### src/rtl/pipe_dbg_pkg.sv
// Shared types for the pipeline state-dump responder.
// Holds the FSM state enum, out_kind codes and the default word width.
package pipe_dbg_pkg;

   localparam int XLEN_DEF = 64;

   typedef enum logic [2:0] {
      S_IDLE,
      S_DRAIN,
      S_REGS,
      S_MEM,
      S_FLUSH,
      S_DONE
   } state_t;

   localparam logic [1:0] KIND_REG  = 2'b00;
   localparam logic [1:0] KIND_MEM  = 2'b01;
   localparam logic [1:0] KIND_CSUM = 2'b10;

endpackage

### src/rtl/pipe_dump_outreg.sv
// Single-entry output holding register for the dump stream.
// Ports: load/clear control, in_* payload, valid/data/kind/index/last held.
module pipe_dump_outreg #(
   parameter int XLEN = 64,
   parameter int IW   = 10
) (
   input  logic            clk,
   input  logic            rst,
   input  logic            load,
   input  logic            clear,
   input  logic [XLEN-1:0] in_data,
   input  logic [1:0]      in_kind,
   input  logic [IW-1:0]   in_index,
   input  logic            in_last,
   output logic            valid,
   output logic [XLEN-1:0] data,
   output logic [1:0]      kind,
   output logic [IW-1:0]   index,
   output logic            last
);

   // load wins over clear: an accepted beat is replaced in the same cycle
   always_ff @(posedge clk or posedge rst) begin
      if (rst) begin
         valid <= 1'b0;
         data  <= '0;
         kind  <= '0;
         index <= '0;
         last  <= 1'b0;
      end else if (load) begin
         valid <= 1'b1;
         data  <= in_data;
         kind  <= in_kind;
         index <= in_index;
         last  <= in_last;
      end else if (clear) begin
         valid <= 1'b0;
         last  <= 1'b0;
      end
   end

endmodule

### src/rtl/pipe_state_dump.sv
// Halts the core, drains the pipe, then streams x0..x31 and a datamem window.
// Ports: dump_req/mem_base/mem_count start, halt, rf/dm debug reads, out_* stream, busy/done.
// Option: PIPE_STATE_DUMP_CHECKSUM_EN appends an XOR checksum beat.
module pipe_state_dump
   import pipe_dbg_pkg::*;
#(
   parameter int XLEN         = XLEN_DEF,
   parameter int NUM_REGS     = 32,
   parameter int MEM_ADDR_W   = 10,
   parameter int DRAIN_CYCLES = 4
) (
   input  logic                  clk,
   input  logic                  reset,
   input  logic                  dump_req,
   input  logic [MEM_ADDR_W-1:0] mem_base,
   input  logic [MEM_ADDR_W:0]   mem_count,
   output logic                  halt,
   output logic [4:0]            rf_rd_addr,
   input  logic [XLEN-1:0]       rf_rd_data,
   output logic [MEM_ADDR_W-1:0] dm_rd_addr,
   input  logic [XLEN-1:0]       dm_rd_data,
   output logic                  out_valid,
   input  logic                  out_ready,
   output logic [XLEN-1:0]       out_data,
   output logic [1:0]            out_kind,
   output logic [MEM_ADDR_W-1:0] out_index,
   output logic                  out_last,
   output logic                  busy,
   output logic                  done
);

   localparam int CW = MEM_ADDR_W + 1;
   localparam logic [CW-1:0] MAX_CNT  = {1'b1, {MEM_ADDR_W{1'b0}}};
   localparam logic [CW-1:0] LAST_REG = CW'(NUM_REGS - 1);
   localparam logic [7:0]    DRAIN_N  = 8'(DRAIN_CYCLES);
`ifdef PIPE_STATE_DUMP_CHECKSUM_EN
   localparam bit CSUM = 1'b1;
`else
   localparam bit CSUM = 1'b0;
`endif

   state_t                state;
   logic [7:0]            drain_cnt;
   logic [CW-1:0]         idx;
   logic [CW-1:0]         cnt;
   logic [MEM_ADDR_W-1:0] base;
`ifdef PIPE_STATE_DUMP_CHECKSUM_EN
   logic [XLEN-1:0]       csum;
   logic                  csum_done;
`endif

   logic                  room;
   logic                  ld;
   logic                  clr;
   logic [XLEN-1:0]       ld_data;
   logic [1:0]            ld_kind;
   logic [MEM_ADDR_W-1:0] ld_index;
   logic                  ld_last;

   assign rf_rd_addr = idx[4:0];
   assign dm_rd_addr = base + idx[MEM_ADDR_W-1:0];
   assign room       = !out_valid || out_ready;

   always_comb begin
      ld       = 1'b0;
      clr      = 1'b0;
      ld_data  = '0;
      ld_kind  = KIND_REG;
      ld_index = '0;
      ld_last  = 1'b0;
      case (state)
         S_REGS: begin
            ld       = room;
            // x0 is hardwired zero whatever the read port returns
            ld_data  = (idx == '0) ? '0 : rf_rd_data;
            ld_index = idx[MEM_ADDR_W-1:0];
            ld_last  = !CSUM && idx == LAST_REG && cnt == '0;
         end
         S_MEM: begin
            ld       = room;
            ld_data  = dm_rd_data;
            ld_kind  = KIND_MEM;
            ld_index = dm_rd_addr;
            ld_last  = !CSUM && idx == cnt - CW'(1);
         end
         S_FLUSH: begin
`ifdef PIPE_STATE_DUMP_CHECKSUM_EN
            if (!csum_done) begin
               ld      = room;
               ld_data = csum;
               ld_kind = KIND_CSUM;
               ld_last = 1'b1;
            end else begin
               clr = out_valid && out_ready;
            end
`else
            clr = out_valid && out_ready;
`endif
         end
         default: ;
      endcase
   end

   always_ff @(posedge clk or posedge reset) begin
      if (reset) begin
         state     <= S_IDLE;
         halt      <= 1'b0;
         busy      <= 1'b0;
         done      <= 1'b0;
         drain_cnt <= '0;
         idx       <= '0;
         cnt       <= '0;
         base      <= '0;
`ifdef PIPE_STATE_DUMP_CHECKSUM_EN
         csum      <= '0;
         csum_done <= 1'b0;
`endif
      end else begin
         case (state)
            S_IDLE: begin
               if (dump_req) begin
                  base      <= mem_base;
                  cnt       <= (mem_count > MAX_CNT) ? MAX_CNT : mem_count;
                  halt      <= 1'b1;
                  busy      <= 1'b1;
                  drain_cnt <= '0;
                  idx       <= '0;
`ifdef PIPE_STATE_DUMP_CHECKSUM_EN
                  csum      <= '0;
                  csum_done <= 1'b0;
`endif
                  state     <= S_DRAIN;
               end
            end
            S_DRAIN: begin
               if (drain_cnt == DRAIN_N) state <= S_REGS;
               else drain_cnt <= drain_cnt + 8'd1;
            end
            S_REGS: begin
               if (ld) begin
`ifdef PIPE_STATE_DUMP_CHECKSUM_EN
                  csum <= csum ^ ld_data;
`endif
                  if (idx == LAST_REG) begin
                     idx   <= '0;
                     state <= (cnt == '0) ? S_FLUSH : S_MEM;
                  end else begin
                     idx <= idx + CW'(1);
                  end
               end
            end
            S_MEM: begin
               if (ld) begin
`ifdef PIPE_STATE_DUMP_CHECKSUM_EN
                  csum <= csum ^ ld_data;
`endif
                  if (idx == cnt - CW'(1)) state <= S_FLUSH;
                  else idx <= idx + CW'(1);
               end
            end
            S_FLUSH: begin
`ifdef PIPE_STATE_DUMP_CHECKSUM_EN
               if (ld) csum_done <= 1'b1;
`endif
               if (clr) begin
                  done  <= 1'b1;
                  state <= S_DONE;
               end
            end
            S_DONE: begin
               done  <= 1'b0;
               halt  <= 1'b0;
               busy  <= 1'b0;
               state <= S_IDLE;
            end
            default: state <= S_IDLE;
         endcase
      end
   end

   pipe_dump_outreg #(
      .XLEN (XLEN),
      .IW   (MEM_ADDR_W)
   ) u_outreg (
      .clk      (clk),
      .rst      (reset),
      .load     (ld),
      .clear    (clr),
      .in_data  (ld_data),
      .in_kind  (ld_kind),
      .in_index (ld_index),
      .in_last  (ld_last),
      .valid    (out_valid),
      .data     (out_data),
      .kind     (out_kind),
      .index    (out_index),
      .last     (out_last)
   );

endmodule

### config.mk
export PLATFORM = asap7
export DESIGN_NAME = pipe_state_dump
export DESIGN_NICKNAME = d
export VERILOG_FILES = /design/src/rtl/pipe_dbg_pkg.sv /design/src/rtl/pipe_dump_outreg.sv /design/src/rtl/pipe_state_dump.sv
export SDC_FILE = /design/constraint.sdc
export NUM_CORES = 1
export LEC_CHECK = 0
export CAP_MARGIN = 20
export CORE_MARGIN = 1
export CORE_UTILIZATION = 25
export CORNER = TC
export DETAILED_ROUTE_END_ITERATION = 8
export DONT_BUFFER_PORTS = 1
export GPL_TIMING_DRIVEN = 0
export HOLD_SLACK_MARGIN = 3.0
export PLACE_DENSITY = 0.49
export SETUP_SLACK_MARGIN = 5.0
export SYNTH_ARGS = -nofsm -noshare
export SYNTH_HDL_FRONTEND = slang
export SYNTH_SLANG_ARGS = --single-unit
### constraint.sdc
# times in ps, capacitances in fF
create_clock -name clk -period 400 [get_ports clk]
set_input_delay 40 -clock clk [delete_from_list [all_inputs] [get_ports clk]]
set_output_delay 40 -clock clk [all_outputs]
set_load 5 [all_outputs]
Word-level counts from Yosys, hierarchy flattened
Cells that the tools add are included.
{ "totals": {"latch_bits": 0, "romBits": 0, "mem_count": 0, "output_inout_bits": 96, "ff_bits": 123, "elab_cells": 86, "mem_bits_rw": 0} }
{ "op_classes": {"addsub": 4, "n_bitwise": 0, "n_mul": 0, "n_mux": 33, "div": 0, "shifts": 0, "n_eq_ne": 17, "n_reduce_logical": 19, "n_lt_le_gt_ge": 1} }
{ "ops": {"columns": ["operator", "n"], "rows": [
  ["64-bit one-hot mux with 2 select lines", 1],
  ["11-bit two-way mux", 6],
  ["64-bit two-way mux", 1],
  ["11-bit one-hot mux with 3 select lines", 1],
  ["3-bit two-way mux", 8],
  ["11-bit logical NOT", 2],
  ["10-bit one-hot mux with 2 select lines", 1],
  ["2-bit != test, second input constant", 9],
  ["8-bit two-way mux", 2],
  ["8-bit one-hot mux with 2 select lines", 1],
  ["3-bit one-hot mux with 5 select lines", 1],
  ["11-bit by 1-bit adder with 11-bit output, second input constant", 1],
  ["11-bit equality test", 1],
  ["11-bit by 5-bit equality test with 1-bit output, second input constant", 1],
  ["11-bit > comparator, second input constant", 1],
  ["11-bit by 1-bit subtractor with 11-bit output, second input constant", 1],
  ["10-bit adder", 1],
  ["8-bit by 1-bit adder with 8-bit output, second input constant", 1],
  ["8-bit by 3-bit equality test with 1-bit output, second input constant", 1],
  ["1-bit two-way mux", 8],
  ["2-bit nonzero test", 4],
  ["7-bit AND reduction", 1],
  ["3-bit by 2-bit equality test with 1-bit output, second input constant", 2],
  ["3-bit equality test, second input constant", 2],
  ["11 further kinds", 16]
]} }

Longest topological paths before layout
Gate-level depths: netlist of run 1.
{ "depth": {"ltp_word": 5, "depth_mapped": 13, "depth_no_buf": 12} }

By module
From an unflattened synthesis of run 1, not the netlist that was laid out.
{ "unflattened": {"hier_cells": 861, "hier_area_um2": 115.736} }
{ "by_module_without_submodules": {"columns": ["mod", "cells_per_inst", "instances", "seq_area_each_um2", "area_each_um2"], "rows": [
  ["pipe_state_dump", 530, 1, 17.059, 65.697],
  ["pipe_dump_outreg", 331, 1, 29.568, 50.039]
]} }

Worst setup path after synthesis of run 1
Ideal clock, no wire load.
{ "synth_path": {"path_kind": "reg-to-reg", "startpoint": "reg idx[1]", "endpoint": "reg u_outreg.index[8]", "period_less_slack_ps": 429.4, "path_slack_ps": -29.4, "path_stages_with_launch": 13, "required_ps": 378.1, "t_arrival_ps": 407.5, "setup_ps": 21.9, "path_cell_list": "DFFASRHQNx1 INVx1 FAx1 INVx1 FAx1 INVx1 FAx1 MAJx2 MAJx2 MAJx2 MAJx2 XNOR2x2 AO221x1"} }
{ "synth_between": {"elab_chain_cells": 2} }
{ "synth_rtl": {"columns": ["element", "line", "rtl"], "rows": [
  ["start: declaration", "pipe_state_dump.sv:44", "logic [CW-1:0] idx;"],
  ["start signal: assignment", "pipe_state_dump.sv:148", "idx <= idx + CW'(1);"],
  ["start signal: assignment", "pipe_state_dump.sv:158", "else idx <= idx + CW'(1);"],
  ["10-bit adder", "pipe_state_dump.sv:61", "assign dm_rd_addr = base + idx[MEM_ADDR_W-1:0];"],
  ["named net dm_rd_addr[8]", "pipe_state_dump.sv:20", "output logic [MEM_ADDR_W-1:0] dm_rd_addr,"],
  ["10-bit one-hot mux with 2 select lines", "pipe_state_dump.sv:71", "case (state)"],
  ["end signal: assignment", "pipe_dump_outreg.sv:34", "index <= in_index;"],
  ["end: declaration", "pipe_dump_outreg.sv:18", "output logic [IW-1:0] index,"]
]} }
The timed path passes the listed nets, and every way through them passes these cells.
A chain may end at the register's enable or synchronous reset.

Worst setup path in the final report of run 1
{ "layout_path": {"startpoint": "reg base[0]", "endpoint": "out dm_rd_addr[8]"} }
{ "layout_between": {"elab_chain_cells": 1} }
{ "layout_rtl": {"columns": ["element", "line", "rtl"], "rows": [
  ["start: declaration", "pipe_state_dump.sv:46", "logic [MEM_ADDR_W-1:0] base;"],
  ["start signal: assignment", "pipe_state_dump.sv:122", "base <= mem_base;"],
  ["10-bit adder", "pipe_state_dump.sv:61", null],
  ["end: declaration", "pipe_state_dump.sv:20", null]
]} }
No other way between the ends.

==> impl_results.md, run 1 <==
* RSZ-0062 raised after global routing: yes
* Slew @ Worst Pin at 238 ps
* DP Cell Count at approximately 900
* CTS tree: built
* Worst slew margin at 0.258
* Hold Violations, Final at 0
* Hold path depth at 4
* Vias per inst at 6.79
* Final nets at 1270
* Status: finished, violations left
* Via Count at 8629
* Worst hold slack at 8.95 ps
* Worst skew pair latency at 87 ps
* Total CTS buffers at 17
* Syn avg cell area at 0.154 um2
* CP endpoint kind: primary output
* M4 wire length at 345 um
* Post-route antenna net violation count at 0
* Row cnt at ~70
* Total track usage at 0.0736
* Hpwl dp at 2.12 mm
* Worst path most repeated cell: MAJx2
* Arrival time at the worst endpoint at about 470 ps
* Initial DRC Count at 257
* Seq cells post-synth at 122
* Final worst path period need at about 510 ps
* VDD IR-drop max at 2.12 mV
* Syn Inst Count at 631
* Drt pass-1 iters at 4
* XOR/XNOR share of the synthesized area at 0.0465
* Clock Skew at around 6.5 ps
* Final Worst Setup Slack at -106 ps
* Initial Utilization at 0.254
* Core Region at 382 um2
* Root Buffer: BUFx4
* Min-Delay Path Class: in2reg
* R2R Setup Slk at -22 ps
* Hold_sp: mem_base[2]
* Netlist cell types at 43
* Adder-Cell Fraction of Synth Area at 0.0171
* Fin crit share at 1.26
* Buffers on Ports at 0
* FFs w/ async S/R, synth at 1.00
* Routed WL at 3.09 mm
* Ant. Diodes at 0
* Setup Crit Path Kind: reg2out
* Clk slew on worst S/H paths at 15 ps
* Worst path required time at 360 ps
* Sequential area share after synthesis at 0.477
* CP max FO at 2
* Gpl congestion at 0.558
* Failing checks: setup timing
* Final Setup Violations at 9
* Largest net degree at the start of global routing at 54
* Worst r2r src: idx[0]
* WHS Endpoint: base[2]
* Reg-to-Reg End: u_outreg.index[8]
* Most used DFF post-synth: DFFASRHQNx1
* Synthesized area at 97.0 um2
* Setup TNS at -449 ps
* Area growth syn-to-layout at 41.7%
* Maxcap violations at 0
* CTS H-tree depth at 4
* Leakage at around 110 nW
* Routed len/inst at about 2.4 um
* Max clock buf depth at 2
* Num ports at 249
* Synth warnings at 1
* PD cells at 7900 mW/mm2
* M3 WL at roughly 1.5 mm
* Clock sinks at 122
* Simple-Gate Fraction of Synth Area at 0.135
* Reg area at 46.2 um2
* Ratio of cells with drive above 1 in the final layout at 0.521
* Fin cells at 1271
* Reg2reg path depth at 13
* WL M2 at about 1.1 mm
* FMAX at 1980 MHz
* Multi-input logic area at 41.9 um2
* Final Power at approximately 1.1 mW
* Die area at roughly 470 um2
* Layout filler cell count at 1784
* First-pass GRT wire length at 4.27 mm
* CP max-delay cell: DFFASRHQNx1
* Setup WS pre-CTS at -55.6 ps
* Main combinational cell family by area after synthesis: compound AO/OA/AOI/OAI gates
* Grt ovf at 0
* Drc violations at 0
* Largest stage delay, worst path at 75 ps
* Die X at 21.7 um
* Startpoint types: flop
* Pins Over Slew Limit at 0
* Vias in the first global route at 7160
* Compound-Gate Fraction of Synth Area at 0.232
* Die height at 21.7 um
* Worst-path cell chain: NOR2x2 > FAx1 > INVx1 > FAx1 > INVx1 > FAx1 > MAJx2 > MAJx2 > MAJx2 > MAJx2 > XNOR2x2
## how the worst max path moves through the flow
stage                     cells past startpoint           endpoint  slack [ps]    start
after global routing                         11      dm_rd_addr[8]        -130  base[0]
final                                        11      dm_rd_addr[8]        -106  base[0]
after detailed placement                     12  u_outreg.index[8]         -56   idx[1]
after global placement                        1            base[7]         -83    reset
after CTS                                    11      dm_rd_addr[8]        -119  base[0]
after floorplan                              12  u_outreg.index[8]         -15   idx[1]
## cell usage after synthesis, types with 4 or more instances
| library cell | number | area (um2) |
|---|---|---|
| OR3x1 | 22 | 1.92 |
| AO32x1 | 8 | 0.933 |
| MAJx2 | 8 | 1.05 |
| AO21x1 | 23 | 2.01 |
| NAND3x1 | 4 | 0.642 |
| NOR2x1 | 8 | 0.700 |
| AO221x1 | 22 | 3.21 |
| XOR2x2 | 15 | 2.41 |
| OR4x1 | 6 | 0.612 |
| AND4x1 | 4 | 0.408 |
| AO222x2 | 51 | 8.92 |
| NAND2x1 | 20 | 1.75 |
| XNOR2x2 | 12 | 1.92 |
| BUFx3 | 4 | 0.350 |
| AND3x1 | 39 | 3.41 |
| DFFASRHQNx1 | 122 | 46.2 |
| OA21x2 | 36 | 3.67 |
| OA211x2 | 5 | 0.583 |
| INVx1 | 119 | 5.21 |
| AND2x2 | 11 | 0.962 |
| AND5x1 | 4 | 0.467 |
| OR2x2 | 12 | 1.05 |
| OAI21x1 | 7 | 0.816 |
| BUFx2 | 40 | 2.92 |
## critical path, delay by kind of cell, from the launching register on
family / cells / cell delay (ps)
xor+xnor: 1 / 46
flops: 1 / 75
buf+inv: 2 / 37
fa+ha+maj: 7 / 198
simple gates: 1 / 20
## cell usage in the layout, fill, tap and decap left out, types with 3 or more instances in the layout
cell type / n
AND2x2: 11
AND3x1: 39
AND4x1: 4
AND5x1: 4
AO21x1: 22
AO221x1: 22
AO222x2: 51
AO32x1: 8
AOI221x1: 3
BUFx10: 16
BUFx2: 374
BUFx3: 11
BUFx6f: 4
DFFASRHQNx1: 122
FAx1: 3
INVx1: 116
INVx3: 5
INVx4: 4
INVx5: 4
MAJx2: 8
NAND2x1: 20
NAND3x1: 4
NOR2x1: 6
NOR2x2: 3
OA211x2: 5
OA21x2: 36
OAI21x1: 7
OR2x2: 12
OR3x1: 22
OR4x1: 6
TIEHIx1: 122
XNOR2x2: 12
XOR2x2: 15
## area by class of cell
class / count / share of cell area
clock buffers: 19 / 0.0263
flip-flops and latches: 122 / 0.336
well taps: 144 / 0.0306
inverters: 119 / 0.0384
multi-input cells: 341 / 0.305
repair buffers: 343 / 0.187
clock inverters: 13 / 0.00987
plain buffers: 47 / 0.0275
tie cells: 123 / 0.0391
## routing by layer
metal,GRT usage,vias to the layer above,share of wire
M5,0.0240,2,0.042
M7,0,-,0.00032
M4,0.0322,148,0.11
M3,0.146,680,0.49
M2,0.159,4714,0.36
M1,-,3083,-
M6,0,2,0
## state kept, by name (all words and copies together), names as in the netlist
signal / flops
u_outreg.data: 64
cnt: 11
idx: 11
base: 10
u_outreg.index: 10
drain_cnt: 8
state: 3
busy: 1
done: 1
u_outreg.kind: 1
u_outreg.last: 1
u_outreg.valid: 1
## where the power goes
part           leakage, nW  total [mW]  switching, mW  internal, mW
Clock                 6.68       0.370          0.169         0.201
Sequential            21.0       0.338         0.0168         0.321
Combinational         78.9       0.379          0.222         0.156
## cell families after synthesis
family,Yosys count
XOR/XNOR,28
other,2
buffers and inverters,166
AO/OA/AOI/OAI,165
AND/OR/NAND/NOR,137
adder cells (fa/ha/maj),11
flip-flops,122
## timing repair
action	CTS	global route
hold buffers	190	144
setup buffers	7	0
pin swaps	8	3
endpoints found under the hold margin	143	64
endpoints found under the setup margin	17	17
resized for setup	3	3
## through the flow
step | cell area, um2 | util
2_1_floorplan | 102 | -
3_3_place_gp | 106 | 0.279
3_5_place_dp | 107 | 0.281
4_1_cts | 127 | 0.332
5_1_grt | 137 | 0.360
6_report | 137 | 0.360
Note: power is estimated with default switching activity, not from simulation.
==> run 2: changes to the inputs <==
- ABC_AREA: not set -> 1
==> run 2 against run 1 <==
Design area rose by 19%. First-iteration DRC count rose by 1.6%. Area after synthesis rose by 15%. Critical path type unchanged. The flow still finishes with violations (setup timing).
==> impl_results.md, run 2 <==
* Status: finished, violations left
* Failing checks: setup timing
* Routed len/inst at 2.33 um (-4.1%)
* Leading area contributor after synthesis: DFFASRHQNx1
* Core Region at 445 um2 (+16%)
* Synth warnings at 1 (unchanged)
* Ratio of cells with drive above 1 in the final layout at 0.479 (-0.0415)
* Syn Inst Count at 808 (+28%)
* Slew @ Worst Pin at 162 ps (-75.8 ps)
* Clk slew on worst S/H paths at 15 ps (about the same)
* Ant. Diodes at 0 (unchanged)
* Die X at 23.2 um (+6.7%)
* Area share of the largest cell type after synthesis at 0.413 (-0.0635)
* Fin cells at 1606 (+26%)
* Worst path required time at 360 ps (about the same)
* Initial DRC Count at 261 (+1.6%)
* Drt pass-1 iters at 4 (unchanged)
* Final Setup Violations at 7 (-2)
* Layout filler cell count at 2012 (+13%)
* Arrival time at the worst endpoint at 441 ps (-25 ps)
* Drc violations at 0 (unchanged)
* Worst hold slack at 11.4 ps (+2.47 ps)
* Largest net degree at the start of global routing at 52 (-3.7%)
* Leakage at 125 nW (+17%)
* Sequential area share after synthesis at 0.413 (-0.0635)
* Clock Skew at 5.39 ps (-1.14 ps)
* Area growth syn-to-layout at 46.4%
* Syn avg cell area at 0.138 um2 (-9.9%)
* Setup TNS at -384 ps (+66.0 ps)
* Vias in the first global route at 8297 (+16%)
* Worst skew pair latency at 90 ps (+3 ps)
* Total CTS buffers at 17 (unchanged)
* Biggest register: u_outreg.data
* Clock sinks at 122 (unchanged)
* Most used DFF post-synth: DFFASRHQNx1
* CTS tree: built
* Startpoint types: flop
* Vias per inst at 6.43 (-5.2%)
* First-pass GRT wire length at 4.79 mm (+12%)
* Fin crit share at 1.20 (-0.0618)
* Biggest registers after layout: u_outreg.data (64), cnt (11), idx (11)
* Grt ovf at 0 (unchanged)
* Hold Violations, Final at 0 (unchanged)
* Post-route antenna net violation count at 0 (unchanged)
* Worst slew margin at 0.495 (+0.237)
* Number of flip-flops in the largest register at 64 (unchanged)
* Commonest non-fill, non-tap cell in the layout: BUFx2
* Seq cells post-synth at 122 (unchanged)
* CP endpoint kind: primary output
* Netlist cell types at 39 (-9.3%)
* Count leader, synth: INVx1
* Via Count at 10300 (+20%)
* Initial Utilization at 0.252 (-0.00219)
* Min-Delay Path Class: in2reg
* DP Cell Count at 1087 (+21%)
* Synthesized area at 112 um2 (+15%)
* PD cells at 14400 mW/mm2 (+82%)
* CP max FO at 2 (unchanged)
* Most frequent cells in the layout: BUFx2, INVx1, DFFASRHQNx1, TIEHIx1, AND3x1
* Die height at 23.2 um (+6.7%)
* Row cnt at 78 (+8.3%)
* CTS H-tree depth at 4 (unchanged)
* RSZ-0062 raised after global routing: yes
* Final Util at 0.368 (+0.00862)
* Maxcap violations at 0 (unchanged)
* Setup WS pre-CTS at -52.7 ps (+2.85 ps)
* Total track usage at 0.0744 (+0.000864)
* Gpl congestion at 0.547 (-2.0%)
* Final Worst Setup Slack at -81.2 ps (+24.7 ps)
* Top cells by area, synth: DFFASRHQNx1, AO221x1, INVx1
* FMAX at 2080 MHz (+5.1%)
* VDD IR-drop max at 5.16 mV (+140%)
* Hpwl dp at 2.47 mm (+17%)
* Routed WL at 3.75 mm (+21%)
* Pins Over Slew Limit at 0 (unchanged)
* Num ports at 249 (unchanged)
* Commonest cells post-synth: INVx1, DFFASRHQNx1, AND3x1
* Max clock buf depth at 2 (unchanged)
* Final worst path period need at 481 ps (-24.7 ps)
* Setup Crit Path Kind: reg2out
* FFs w/ async S/R, synth at 1.00 (unchanged)
* Die area at 536 um2 (+14%)
* Buffers on Ports at 0 (unchanged)
* Final nets at 1594 (+26%)
* Root Buffer: BUFx4
[run 2: cell count changes after synthesis, moves of 14 or more]
cell	previous run	this run
NOR2x1	8	47
AND2x2	11	34
AO21x1	23	37
AO222x2	51	0
AO221x1	22	56
AOI21x1	2	19
NAND2x1	20	44
OAI21x1	7	33
NAND3x1	4	18
OA21x2	36	10
AND3x1	39	67
NAND2x2	0	14
INVx1	119	147
OR3x1	22	7
[run 2: through the flow]
stage	power (mW)	cell area (um2)
detailed placement	1.77	123
global route	2.45	164
finish	2.36	164
CTS	2.28	145
global placement	1.77	122
floorplan	1.62	117
[run 2: final timing paths]
kind | to | slack, ps | cells after the start | startpoint
setup / recovery | dm_rd_addr[8] | -81 | 13 | idx[0]
hold / removal | u_outreg.data[62] | 11 | 4 | rf_rd_data[62]
setup reg to reg | u_outreg.index[8] | 9 | 14 | idx[0]
hold reg to reg | u_outreg.index[9] | 59 | 1 | u_outreg.index[9]
max in group asynchronous | cnt[5] | 289 | 7 | reset
min in group asynchronous | u_outreg.data[24] | 29 | 6 | reset
[run 2: area by class of cell]
cell class | instances | area, um2 | share of cell area
Inverter | 153 | 6.98 | 0.0426
Multi-Input combinational cell | 473 | 54.2 | 0.331
Clock buffer | 22 | 4.20 | 0.0256
Timing Repair Buffer | 490 | 36.6 | 0.224
Tap cell | 156 | 4.55 | 0.0278
Clock inverter | 9 | 0.758 | 0.00463
Buffer | 58 | 4.87 | 0.0297
Tie cell | 123 | 5.38 | 0.0328
Sequential cell | 122 | 46.2 | 0.282
[run 2: metal layers]
layer / vias to the layer above / global-route usage / wire [um] / part of all wire
M1: 3812 / - / - / -
M2: 5565 / 0.154 / 1260 / 0.34
M3: 792 / 0.149 / 1860 / 0.50
M4: 163 / 0.0365 / 455 / 0.12
M5: 0 / 0.0248 / 170 / 0.045
M6: 0 / 0 / 0 / 0
M7: - / 0 / 0 / 0
[run 2: report_power, final]
part | internal (mW) | switching (mW) | total [mW]
clock network | 0.225 | 0.161 | 0.386
registers | 0.492 | 0.0663 | 0.558
logic | 0.540 | 0.872 | 1.41
[run 2: what timing repair did]
item / CTS / global route
setup buffers: 7 / 8
hold endpoints to repair: 131 / 71
pin swaps: 10 / 9
resized for setup: 8 / 8
endpoints found under the setup margin: 45 / 66
hold buffers: 227 / 248
[run 2: logic make-up after synthesis]
| family | synth area share |
|---|---|
| fa+ha+maj | 0.00547 |
| xor+xnor | 0.0330 |
| compound gates | 0.199 |
| buf+inv | 0.103 |
| other cells | 0.000782 |
| simple gates | 0.245 |
| flops | 0.413 |
[run 2: critical path, stage by stage, from the launching register on]
cell         delay, ps
DFFASRHQNx1         60
BUFx6f              22
NOR2x2               9
FAx1                22
INVx1               17
FAx1                39
INVx1               27
FAx1                33
INVx1               18
AOI21x1             16
OR2x2               22
AO21x1              19
XOR2x2              31
INVx4               14
==> run 3: changes to the inputs <==
- CELL_PAD_IN_SITES_DETAIL_PLACEMENT: not set -> 0
- CELL_PAD_IN_SITES_GLOBAL_PLACEMENT: not set -> 2
- PLACE_DENSITY: 0.49 -> 0.65
==> run 3 against run 2 <==
The flow still finishes with violations (setup timing). Sequential share of layout area down 0.35 points. Register-to-register slack better by 2 ps. Global-route usage up 0.071 points. Clock skew increased by 0.30 ps. Largest power group unchanged. Final cell count increased by 1.7%. Count of clock-buffer cells in the layout rose by 1. Critical path type unchanged.
==> impl_results.md, run 3 (synthesis gave the netlist of run 2 again) <==
* CP bufs+invs at 5 (unchanged)
* CP max FO at 2 (unchanged)
* Vias per inst at 6.38 (-0.81%)
* Die X at 23.2 um (unchanged)
* Setup Crit Path Kind: reg2out
* Drt pass-1 iters at 8 (+4)
* Largest net degree at the start of global routing at 50 (-3.8%)
* Worst skew pair latency at 91 ps (+2 ps)
* Worst slew margin at 0.265 (-0.229)
* Final Setup Violations at 7 (unchanged)
* Core Region at 445 um2 (unchanged)
* Die height at 23.2 um (unchanged)
* Worst path required time at 360 ps (about the same)
* Root Buffer: BUFx4
* Reg2reg path depth at 10 (-4)
* Final nets at 1621 (+1.7%)
* Clock sinks at 122 (unchanged)
* Worst r2r src: state[1]
* Die area at 536 um2 (unchanged)
* Status: finished, violations left
* NetSw at 1.10 mW (-0.19%)
* Reg-to-Reg End: u_outreg.data[25]
* Largest stage delay, worst path at 60 ps (about the same)
* CP max-delay cell: DFFASRHQNx1
* Setup TNS at -318 ps (+65.7 ps)
* Hold Violations, Final at 0 (unchanged)
* Final Util at 0.373 (+0.00459)
* Post-DP Area at 123 um2 (unchanged)
* Buffers on Ports at 0 (unchanged)
* Area growth syn-to-layout at 48.2%
* Via Count at 10400 (+0.86%)
* Commonest non-fill, non-tap cell in the layout: BUFx2
* CP top delay family: buffers and inverters
* Biggest registers after layout: u_outreg.data (64), cnt (11), idx (11)
* Ratio of cells with drive above 1 in the final layout at 0.489 (+0.00952)
* Worst-path cell chain: BUFx6f > NOR2x2 > FAx1 > INVx1 > FAx1 > INVx1 > FAx1 > INVx1 > AOI21x1 > OR2x2 > AO21x1 > XOR2x2 > INVx3
* Final Worst Setup Slack at -80.5 ps (+0.764 ps)
* Gpl congestion at 0.530 (-3.1%)
* Row cnt at 78 (unchanged)
* Post-route antenna net violation count at 0 (unchanged)
* CP Depth at 13 (unchanged)
* CTS H-tree depth at 4 (unchanged)
* Most frequent cells in the layout: BUFx2, INVx1, DFFASRHQNx1, TIEHIx1, AND3x1
* Sequential Power Share at 0.237 (about the same)
* Comb power frac at 0.594 (-0.005)
* VDD IR-drop max at 5.35 mV (+3.5%)
* Initial DRC Count at 285 (+9.2%)
* Max clock buf depth at 2 (unchanged)
* R2R Setup Slk at 11 ps (+2 ps)
* Num ports at 249 (unchanged)
* Routed len/inst at 2.31 um (-0.94%)
* Maxcap violations at 0 (unchanged)
* Clk slew on worst S/H paths at 15 ps (about the same)
* Fin area at 166 um2 (+1.2%)
* Final worst path period need at 480 ps (-0.764 ps)
* Sw frac at 0.465 (-0.00155)
* Routed WL at 3.78 mm (+0.72%)
* Arrival time at the worst endpoint at 440 ps (about the same)
* Leakage at 127 nW (+1.6%)
* FMAX at 2080 MHz (+0.16%)
* Fin crit share at 1.20 (-0.00191)
* CP endpoint kind: primary output
* Min-Delay Path Class: in2reg
* CTS tree: built
* Pint at 1.26 mW (+0.44%)
* Pins Over Slew Limit at 0 (unchanged)
* Clk network pwr share at 0.170 (+0.006)
* Number of flip-flops in the largest register at 64 (unchanged)
* Critical path destination: dm_rd_addr[8]
* Vias in the first global route at 8187 (-1.3%)
* Worst hold slack at 10.2 ps (-1.21 ps)
* Drc violations at 0 (unchanged)
* Biggest register: u_outreg.data
* Grt ovf at 0 (unchanged)
* Hpwl dp at 2.49 mm (+0.74%)
* Crit path from: idx[0]
* Ant. Diodes at 0 (unchanged)
* Startpoint types: flop
* RSZ-0062 raised after global routing: yes
* Clock Skew at 5.70 ps (+0.303 ps)
* Initial Utilization at 0.252 (unchanged)
* First-pass GRT wire length at 4.81 mm (+0.38%)
* Slew @ Worst Pin at 235 ps (+73.4 ps)
* PD cells at 14200 mW/mm2 (-1.1%)
* Total CTS buffers at 17 (unchanged)
* Total track usage at 0.0751 (+0.000707)
* Failing checks: setup timing
run 3: how the worst min path moves through the flow:
stage | startpoint | to | slack [ps] | cells after the start
after global routing | dm_rd_data[50] | u_outreg.data[50] | 0.08 | 4
after global placement | mem_count[8] | cnt[8] | 47 | 1
after CTS | dm_rd_data[9] | u_outreg.data[9] | -36 | 2
after detailed placement | mem_count[9] | cnt[9] | 47 | 1
after floorplan | mem_count[0] | cnt[0] | 47 | 1
final | dm_rd_data[50] | u_outreg.data[50] | 10 | 4
run 3: area by class of cell:
class                           instances  area, um2
Buffer                                 58       4.87
Clock buffer                           23       4.43
Clock inverter                          8      0.685
Fill cell                            2016        279
Inverter                              153       6.97
Multi-Input combinational cell        473       54.2
Sequential cell                       122       46.2
Tap cell                              156       4.55
Tie cell                              123       5.38
Timing Repair Buffer                  517       38.5
run 3: worst reg2reg max path, stage delays in order (launching register included):
cell and delay, ps:
DFFASRHQNx1 75, INVx2 31, NAND2x2 28, INVx2 30, NAND2x2 21, NOR2x1 24
BUFx2 40, BUFx2 42, AND3x1 32, AO221x1 25, BUFx2 21
run 3: layer usage:
| metal | vias up | wire length, um | global-route usage |
|---|---|---|---|
| M7 | - | 0 | 0 |
| M6 | 0 | 0 | 0 |
| M5 | 2 | 146 | 0.0220 |
| M4 | 160 | 480 | 0.0387 |
| M3 | 834 | 1830 | 0.146 |
| M2 | 5560 | 1320 | 0.162 |
| M1 | 3865 | - | - |
run 3: through the flow:
step / total power [mW] / instances / setup WS [ps]
after floorplan: 1.62 / 929 / 6.05
after global placement: 1.77 / 1085 / -107
after detailed placement: 1.77 / 1087 / -51.6
after CTS: 2.28 / 1350 / -109
after global routing: 2.46 / 1633 / -112
final: 2.36 / 1633 / -80.5
run 3: power by group through the flow:
| stage | clock network [mW] | registers (mW) | logic, mW |
|---|---|---|---|
| floorplan | 0 | 0.559 | 1.06 |
| global placement | 0 | 0.568 | 1.21 |
| detailed placement | 0 | 0.567 | 1.21 |
| CTS | 0.410 | 0.558 | 1.31 |
| global route | 0.423 | 0.565 | 1.47 |
| finish | 0.400 | 0.559 | 1.40 |
run 3: timing repair:
action	4_1_cts	5_1_grt
gates resized for setup	8	6
hold endpoints to repair	138	77
hold buffers	226	273
pin swaps	11	10
setup buffers	6	11
setup endpoints to repair	46	62
